==> src/rtl/spi_reg_bank.sv <==
`timescale 1ns/1ps
// spi_reg_bank: register bank and command decoder that sits downstream of spi_slave.
// Each SPI transaction, framed by ss, is a command frame followed by data frames:
//   - The command frame carries the direction in bit WIDTH-1 (1 = write) and the start
//     address in bits [ADDRW-1:0].
//   - A write transaction stores each following frame and auto-increments the address.
//   - A read transaction returns reg[ptr] through tx_buffer/wr, one frame after each
//     received frame, and also auto-increments.
// A local core port gives direct access to the same registers. When both ports write
// the same address in the same cycle, the SPI write wins.
//
// Ports:
//   clk, rst            system clock, asynchronous active-low reset
//   ss                  SPI slave select (active low, asynchronous to clk)
//   rx_buffer, rx_dv    received frame and its one-cycle valid pulse
//   tx_buffer, wr       next frame to shift out and its one-cycle load pulse
//   busy                high while a transaction is open
//   core_addr/wdata/we  core write port
//   core_rdata          combinational reg[core_addr]
module spi_reg_bank #(
  parameter int WIDTH = 8,
  parameter int ADDRW = 4
) (
  input  logic             clk,
  input  logic             rst,
  input  logic             ss,
  input  logic [WIDTH-1:0] rx_buffer,
  input  logic             rx_dv,
  output logic [WIDTH-1:0] tx_buffer,
  output logic             wr,
  output logic             busy,
  input  logic [ADDRW-1:0] core_addr,
  input  logic [WIDTH-1:0] core_wdata,
  input  logic             core_we,
  output logic [WIDTH-1:0] core_rdata
);

  localparam int NREGS = 2 ** ADDRW;

  typedef enum logic [1:0] {
    S_IDLE,
    S_CMD,
    S_WRITE,
    S_READ
  } state_e;

  state_e           state_q, state_d;
  logic [ADDRW-1:0] ptr_q, ptr_d;
  logic [WIDTH-1:0] tx_buffer_q, tx_buffer_d;
  logic             wr_q, wr_d;
  logic             busy_q, busy_d;
  logic             ss_meta_q, ss_sync_q;
  logic [WIDTH-1:0] regs_q [NREGS];
  logic [WIDTH-1:0] regs_d [NREGS];
  logic             spi_we;

  // Two-flop synchronizer for ss. Both flops reset to the deselected level so that
  // leaving reset never looks like the start of a transaction.
  always_ff @(posedge clk or negedge rst) begin
    if (!rst) begin
      ss_meta_q <= 1'b1;
      ss_sync_q <= 1'b1;
    end else begin
      ss_meta_q <= ss;
      ss_sync_q <= ss_meta_q;
    end
  end

  // Command decoder. Read data is fetched using the post-increment pointer, so
  // tx_buffer and wr both become valid in the cycle right after rx_dv.
  always_comb begin
    // NOTE: every signal gets a default first, so no path can leave one unassigned
    // and infer a latch.
    state_d     = state_q;
    ptr_d       = ptr_q;
    tx_buffer_d = tx_buffer_q;
    wr_d        = 1'b0;
    spi_we      = 1'b0;
    if (ss_sync_q) begin
      // Deselect abandons any open transaction. rx_dv is ignored here.
      state_d = S_IDLE;
    end else begin
      unique case (state_q)
        S_IDLE: state_d = S_CMD;
        S_CMD: begin
          if (rx_dv) begin
            ptr_d = rx_buffer[ADDRW-1:0];
            if (rx_buffer[WIDTH-1]) begin
              state_d = S_WRITE;
            end else begin
              state_d     = S_READ;
              wr_d        = 1'b1;
              tx_buffer_d = regs_q[ptr_d];
            end
          end
        end
        S_WRITE: begin
          if (rx_dv) begin
            spi_we = 1'b1;
            ptr_d  = ADDRW'(ptr_q + 1'b1);
          end
        end
        S_READ: begin
          if (rx_dv) begin
            ptr_d       = ADDRW'(ptr_q + 1'b1);
            wr_d        = 1'b1;
            tx_buffer_d = regs_q[ptr_d];
          end
        end
        default: state_d = S_IDLE;
      endcase
    end
    busy_d = (state_d != S_IDLE);
  end

  // Register file next state: the SPI write has priority on an address collision.
  // Writes to different addresses in the same cycle both land.
  always_comb begin
    for (int i = 0; i < NREGS; i++) begin
      regs_d[i] = regs_q[i];
      if (spi_we && (ptr_q == ADDRW'(i))) begin
        regs_d[i] = rx_buffer;
      end else if (core_we && (core_addr == ADDRW'(i))) begin
        regs_d[i] = core_wdata;
      end
    end
  end

  // NOTE: sequential state uses non-blocking assignments only, so every flop samples
  // the pre-edge value of every other flop.
  always_ff @(posedge clk or negedge rst) begin
    if (!rst) begin
      state_q     <= S_IDLE;
      ptr_q       <= '0;
      tx_buffer_q <= '0;
      wr_q        <= 1'b0;
      busy_q      <= 1'b0;
    end else begin
      state_q     <= state_d;
      ptr_q       <= ptr_d;
      tx_buffer_q <= tx_buffer_d;
      wr_q        <= wr_d;
      busy_q      <= busy_d;
    end
  end

  // NOTE: the register file is reset explicitly, because registers must read 0
  // after reset. This rules out a RAM macro, which is acceptable for a small bank.
  always_ff @(posedge clk or negedge rst) begin
    if (!rst) begin
      for (int i = 0; i < NREGS; i++) regs_q[i] <= '0;
    end else begin
      for (int i = 0; i < NREGS; i++) regs_q[i] <= regs_d[i];
    end
  end

  assign tx_buffer  = tx_buffer_q;
  assign wr         = wr_q;
  assign busy       = busy_q;
  assign core_rdata = regs_q[core_addr];

endmodule

==> config.mk <==
export PLATFORM = asap7
export DESIGN_NAME = spi_reg_bank
export DESIGN_NICKNAME = d
export VERILOG_FILES = /design/src/rtl/spi_reg_bank.sv
export SDC_FILE = /design/constraint.sdc
export NUM_CORES = 1
export LEC_CHECK = 0
export ABC_AREA = 1
export BUFFER_PORTS_ARGS = -buffer_cell BUFx2_ASAP7_75t_R
export CAP_MARGIN = 20
export CORE_UTILIZATION = 34
export CORNER = TC
export DETAILED_ROUTE_END_ITERATION = 12
export GPL_TIMING_DRIVEN = 0
export SYNTH_ARGS = -nofsm -noshare
export SYNTH_HDL_FRONTEND = slang
export SYNTH_SLANG_ARGS = --single-unit
==> constraint.sdc <==
# times in ps, capacitances in fF
create_clock -name clk -period 365 [get_ports clk]
set_input_delay 36.5 -clock clk [delete_from_list [all_inputs] [get_ports clk]]
set_output_delay 36.5 -clock clk [all_outputs]
set_load 0.5 [all_outputs]
---- Word-level counts from Yosys, hierarchy flattened ----
Index checks and enable logic that the tools add are counted.
word-level totals
  register bits ........................... 146
  input port bits ......................... 25
  logic and storage cells ................. 184
operators by class
  add/sub/neg operators ................... 1
  order comparisons ....................... 3
  equal/unequal tests ..................... 37
  muxes and demuxes ....................... 59
  bitwise logic cells ..................... 4
  reduce and logical (&&, ||, !) cells .... 57
operator list
  operator             number
  $mux 8               41
  $bmux 8 s4           3
  $eq 4x4->1 const B   16
  $reduce_bool 2->1    19
  $eq 4x3->1 const B   8
  $logic_and 1x1->1    32
  $eq 4x2->1 const B   4
  $pmux 8 s2           1
  $ge 5x5->1 const B   3
  $not 4->5            3
  $eq 4x1->1 const B   2
  $logic_not 4->1      2
  $mux 4               2
  $pmux 4 s2           1
  $mux 1               7
  $ne 2x2->1 const B   3
  $reduce_and 5->1     1
  $add 4x1->4 const B  1
  $eq 2x2->1 const B   2
  $mux 2               2
  $pmux 2 s2           1
  $reduce_and 4->1     1
  $eq 2x1->1 const B   1
  $logic_not 2->1      1
  4 further kinds      4

---- Logic depth before layout (Yosys ltp) ----
Gate-level depths: netlist (run 1).
  depth in word-level cells ............... 7
  depth in mapped cells ................... 11
  mapped depth without buffers ............ 8

---- Least setup slack after synthesis (run 1) ----
Ideal clock, no wire load.
  path kind ............................... register -> register
  start point ............................. register ptr_q[3]
  end point ............................... register tx_buffer_q[7], in the netlist tx_buffer[7]
  data arrival time ....................... 276.9 ps
  setup slack ............................. 63.2 ps
  stages on the path, launching flop included .. 10
  clock period less this slack ............ 301.8 ps
  cells stage by stage .................... DFFASRHQNx1 INVx1 NOR2x1 AND2x2 NOR2x2 BUFx4f OAI21x1 OAI21x1 NOR2x1 OAI21x1
between the ends
  cells in the longest elaborated chain, start to end .. 7
RTL lines
  element                                    RTL line  text
  start: declaration                         48        logic [ADDRW-1:0] ptr_q, ptr_d;
  start signal: assignment                   140       ptr_q <= ptr_d;
  $add 4x1->4                                105       ptr_d = ADDRW'(ptr_q + 1'b1);
  $not 4->5 (implied by the code)            107       tx_buffer_d = regs_q[ptr_d];
  $bmux 8 s4                                 107
  $mux 8 (implied by the code) (2 in a row)  107
  $mux 8                                     104       if (rx_dv) begin
  $pmux 8 s2                                 83        unique case (state_q)
  end signal: assignment                     141       tx_buffer_q <= tx_buffer_d;
  end: declaration                           49        logic [WIDTH-1:0] tx_buffer_q, tx_buffer_d;
No other way between the ends. The select of a mux whose other input is x is not followed.
A chain may end at the register's enable or synchronous reset.

---- Worst setup path in the final report (run 1) ----
  start point ............................. input port core_addr[0]
  end point ............................... output port core_rdata[1]
between the ends
  cells in the longest elaborated chain, start to end .. 4
RTL lines
  element                                    RTL line  text
  start: declaration                         32        input logic [ADDRW-1:0] core_addr,
  $not 4->5 (implied by the code)            160       assign core_rdata = regs_q[core_addr];
  $bmux 8 s4                                 160
  $mux 8 (implied by the code) (2 in a row)  160
  end: declaration                           35        output logic [WIDTH-1:0] core_rdata
No other way between the ends. The select of a mux whose other input is x is not followed.

==> results of run 1 <==
-- final cells by class --
type,count,area (um^2),area share [%]
clock buffer,25,6.23,2.83
tie,146,6.39,2.91
timing repair buffer,54,4.83,2.20
buffer,110,9.51,4.32
multi-input combinational,1158,123,56.1
clock inverter,7,0.598,0.272
inverter,182,8.43,3.83
sequential,146,55.3,25.2
tap,176,5.13,2.33
-- Yosys cell counts (2+ instances only) --
cell and n:
AND2x2 65, AND3x1 13, AO21x1 64, AO22x1 18, AOI21x1 76, AOI22x1 56
BUFx12f 3, BUFx2 76, BUFx3 20, BUFx4 2, BUFx4f 4, BUFx6f 5
DFFASRHQNx1 146, INVx1 164, INVx2 14, NAND2x1 287, NAND2x2 9, NAND3x1 6
NOR2x1 141, NOR2x2 20, NOR3x1 30, NOR3x2 2, OA211x2 2, OA21x2 87
OA22x2 4, OAI21x1 174, OAI22x1 68, OR3x1 22, OR4x1 8
-- stage by stage --
stage | hold WS [ps] | setup TNS (ps)
6_report | 5.61 | -5.68
3_3_place_gp | 42.1 | -192
3_5_place_dp | 42.5 | -60.2
2_1_floorplan | 9.83 | 0
5_1_grt | 0.303 | 0
4_1_cts | 0.122 | 0
-- critical path, cell delays in order --
cell	delay, ps
BUFx2	23
INVx1	14
NOR2x1	35
BUFx3	46
BUFx3	42
AOI22x1	32
AOI21x1	18
OR4x1	46
BUFx2	24
-- power groups by stage --
stage	logic [W]	clock network [W]	registers (W)
floorplan	0.000916	0	0.000720
global placement	0.00110	0	0.000761
detailed placement	0.00110	0	0.000761
CTS	0.00111	0.000593	0.000753
global route	0.00116	0.000611	0.000762
finish	0.00113	0.000591	0.000757
-- per-layer routing --
layer / vias to the layer above / part of all wire (%) / global-route usage (%)
M1: 5587 / - / -
M7: - / 0 / 0
M4: 151 / 14 / 4.88
M3: 1417 / 49 / 24.7
M5: 10 / 2.7 / 2.94
M2: 9520 / 35 / 28.1
M6: 0 / 0.10 / 0
-- repair_timing --
item                                    in CTS  in global routing
hold buffers                                13                  0
cloned                                       0                  0
gates resized for setup                      2                  0
endpoints found under the setup margin       7                  1
setup buffers                                0                  4
pin swaps                                    0                  1
endpoints found under the hold margin       49                  0
-- registers in the layout, indices dropped and copies added (netlist names) --
name and cells:
regs_q 128, tx_buffer 8, ptr_q 4, state_q 2, busy 1, ss_meta_q 1
ss_sync_q 1, wr 1
-- cells by family after synthesis --
family / share of synthesized area [%]
AOI/OAI and AO/OA: 33.0
xor gates and xnor gates: 0.0815
buffers and inverters: 9.10
DFF: 28.1
other: 0.0222
and+or+nand+nor: 29.7
-- worst max path at each step --
stage               endpoint  slack [ps]  cells past startpoint
3_5_place_dp   core_rdata[1]         -16                      9
4_1_cts        core_rdata[1]          10                      9
6_report       core_rdata[1]          -3                      9
2_1_floorplan   tx_buffer[7]          63                      9
5_1_grt        core_rdata[6]           1                      9
3_3_place_gp       ss_meta_q         -64                      1
==> metrics.txt, run 1 <==
Max-Cap Viols=0; Die H=between 20 and 30 um; Placer Congestion=0.678; failing checks=negative setup slack; die width=26.1 um; Initial Util=about 35%; Final min period=around 370 ps; DRC viols=0; worst hold path cell count=4; Pwr Total=~0.0025 W; Worst EP required=~330 ps; ys async rst share=100%; WHS Endpoint=ss_meta_q; CP startpoint kind=primary input; worst flop-to-flop path endpoint=tx_buffer[1]; Psw=~0.0011 W; Die ar.=roughly 680 um^2; Slew headroom=50.2%; root buffer cell=BUFx8; H-tree Lvls=4; clk_skew=just under 8 ps; final core occ=between 30% and 40%; Top-Level Pins=43; Design Area, Final=220 um^2; post-placement worst setup slack=-16.0 ps; RSZ-0062 raised after global routing=false; Top FF cell, synth=DFFASRHQNx1; critical path type=in -> out; flop2flop setup slack=between 10 and 15 ps; # diodes=0; Setup crit end kind=output port; highest clock rate=2720 MHz; clock network fraction of design power=23.9%; Synth Cell Area=just under 200 um^2; clk buf depth=2; Post-Route WL=approximately 7000 um; most common cell after layout, fill and taps aside=NAND2x1; top cells by area, synth=DFFASRHQNx1 28%, NAND2x1 13%, OAI21x1 10%; post-synthesis sequential area ratio=between 20 and 30%; top cell type's share of synthesized area=roughly 28%; clock latency on the worst-skew pair=87 ps; grt ovf=0; placed cell areas=212 um^2; clk sinks=about 150; r2r worst-path depth=9; VDD IR-drop max=approximately 4.6 mV; synthesized instance count=around 1.6k; fill count=2934; placed insts=between 1.5k and 2k; Final setup violation count=2; Setup crit start=core_addr[0]; Setup WS post-layout=-2.97 ps; power share of the sequential group=30.6%; outcome=finished with violations; synth-to-layout area growth=11.8%; Rows=between 80 and 90; worst r2r src=ptr_q[1]; Starting DRT DRC Count=around 310; Worst-path clk slew=12 ps; Layout Nets=1840; power density over the cells=11300 nW/um^2; P_leak=around 170 nW; Yosys warning total=1; GRT Total Usage=12.4%; fraction of layout instances using a drive strength above 1=between 20 and 25%; wire per inst=3.49 um; first-pass GRT wire length=roughly 9600 um; Detail Route M3 WL=between 3000 and 4000 um; most frequent cells in the layout=287 x NAND2x1, 174 x OAI21x1, 164 x INVx1; drt pass-1 iters=4; dominant cell type by area after synthesis=DFFASRHQNx1; WP data arrival=~330 ps; via/cell ratio=between 8 and 9; wl on M2=about 2400 um; flops & latches, synth=146; Syn Area/Cell=0.123 um^2; largest net degree at the start of global routing=slightly below 60; vias in the first global route=between 10k and 15k; PortBufs=35; final worst path period share=101%; Least-Margin Pin Slew=approximately 160 ps; Yosys cell types=40; CTS Buf Count=17; Int Power=~0.0013 W; Final Max Slew Viols=0; Gate power share=between 40% and 50%; Post-DP HPWL=5340 um; hold path start=ss; core area=570 um^2; Hold WC Path Type=in -> reg; via count=around 17k; Non-Filler Instances=2004; post-route ant nets=0; Sw Ratio=a little under half; CP Max Fanout=10; M4 WL=between 900 and 1000 um; final hold viol count=0; CTS tree=built
No activity file was read; power rests on OpenSTA's default activity.
==> run 2: changes to the inputs <==
--- a/config.mk
+++ b/config.mk
@@ -12,6 +12,7 @@
 export CORNER = TC
 export DETAILED_ROUTE_END_ITERATION = 12
 export GPL_TIMING_DRIVEN = 0
+export SETUP_SLACK_MARGIN = 20.0
 export SYNTH_ARGS = -nofsm -noshare
 export SYNTH_HDL_FRONTEND = slang
 export SYNTH_SLANG_ARGS = --single-unit
==> metrics.txt, run 2 (synthesis gave the netlist of run 1 again) <==
Pwr Total=0.00249 W; VDD IR-drop max=between 4 and 5 mV; Placer Congestion=roughly 0.68; Setup crit end kind=output port; Worst-path clk slew=roughly 13 ps; fraction of layout instances using a drive strength above 1=between 20% and 30%; Initial Util=around a third; fill count=2936; die width=~26 um; drt pass-1 iters=4; Top-Level Pins=43; via count=~17k; outcome=finished, final reports clean; DRC viols=0; clock latency on the worst-skew pair=85 ps; Rows=88; core area=570 um^2; smallest hold slack=about 6.2 ps; Final Max Slew Viols=0; CTS Buf Count=17; post-route ant nets=0; Hold WC Path Type=in -> reg; Max-Cap Viols=0; clk sinks=about 150; max FFs per register=~130; first-pass GRT wire length=9660 um; Final setup violation count=0; Post-Route WL=roughly 7000 um; final hold viol count=0; CP Max Fanout=10; synth-to-layout area growth=12.6%; critical path type=in -> out; largest net degree at the start of global routing=approximately 60; wire per inst=3.47 um; power density over the cells=11300 nW/um^2; Post-DP HPWL=~5300 um; PortBufs=35; most common cell after layout, fill and taps aside=NAND2x1; Biggest register=regs_q; Non-Filler Instances=approximately 2.0k; Slew headroom=48.2%; highest clock rate=2870 MHz; P_leak=169 nW; CP startpoint kind=primary input; RSZ-0062 raised after global routing=false; Starting DRT DRC Count=between 300 and 400; Die ar.=~680 um^2; H-tree Lvls=4; via/cell ratio=8.31; # diodes=0; CTS tree=built; Setup WS post-layout=approximately 16 ps; Layout Nets=about 1.9k; Die H=26.1 um; grt ovf=0; Worst EP required=~330 ps; Detail Route M3 WL=approximately 3400 um; vias in the first global route=between 10k and 15k; M4 WL=about 1100 um; Final min period=349 ps; Fin Setup TNS=0 ps; GRT Total Usage=12.4%; clk_skew=7.40 ps; placed insts=around 2.0k; most frequent cells in the layout=287 x NAND2x1, 174 x OAI21x1, 162 x INVx1; wl on M2=about 2400 um; post-placement worst setup slack=-16.0 ps; clk buf depth=2; final worst path period share=a little over nine tenths; WP data arrival=roughly 310 ps; Least-Margin Pin Slew=around 170 ps; root buffer cell=BUFx8
==> run 2: cell count changes in the layout (fill, tap and decap cells not counted) <==
| cell | delta |
|---|---|
| BUFx4f | +3 |
| INVx2 | +2 |
| BUFx4 | -1 |
| NOR2x2 | +1 |
| BUFx3 | +15 |
| NOR2x1 | -1 |
| INVx1 | -2 |
==> run 2: critical path: stages <==
cell     delay [ps]
BUFx2            23
INVx1            19
NOR2x2           25
BUFx4f           36
BUFx4f           35
AOI22x1          29
AOI21x1          18
OR4x1            49
BUFx2            26
==> run 2: per-layer routing <==
layer	GRT usage, %	up-vias	share of wire [%]
M1	-	5620	-
M6	0	0	0.014
M4	4.88	152	15
M5	2.94	2	2.6
M2	28.1	9544	34
M3	24.8	1476	49
M7	0	-	0
==> run 2: metrics by stage <==
stage	utilization [%]	area, um^2
after floorplan	-	203
after CTS	38.6	220
final	38.9	221
after detailed placement	37.1	212
after global placement	37.0	211
after global routing	38.9	221
==> run 2: worst paths after layout <==
check / start / to / slack [ps] / depth (start not counted)
worst max-delay path: core_addr[0] / core_rdata[1] / 16 / 9
worst min-delay path: core_wdata[6] / regs_q[6] / 6 / 3
worst max register to register: ptr_q[2] / tx_buffer[1] / 22 / 8
worst min register to register: ss_meta_q / ss_sync_q / 42 / 1
max in group asynchronous: rst / ss_meta_q / 232 / 5
min in group asynchronous: rst / regs_q[115] / 16 / 5
==> run 2: final cells by class <==
cell class                      instances  area (um^2)  share of cell area (%)
Sequential cell                       146         55.3                    25.0
Multi-Input combinational cell       1158          123                    55.7
Tie cell                              146         6.39                    2.88
Buffer                                110         9.58                    4.33
Clock inverter                          7        0.598                   0.270
Inverter                              182         8.46                    3.82
Clock buffer                           25         6.23                    2.81
Timing Repair Buffer                   71         6.31                    2.85
Tap cell                              176         5.13                    2.32
==> run 2: where the power goes <==
part           switching, W  internal (W)
Clock              0.000230      0.000361
Combinational      0.000742      0.000409
Sequential         0.000163      0.000589
Total               0.00114       0.00136
==> run 2: what timing repair did <==
action,CTS,global route
setup buffers,6,15
endpoints found under the setup margin,13,41
pin swaps,3,7
cloned,0,0
hold buffers,13,0
gates resized for setup,4,4
hold endpoints to repair,49,0
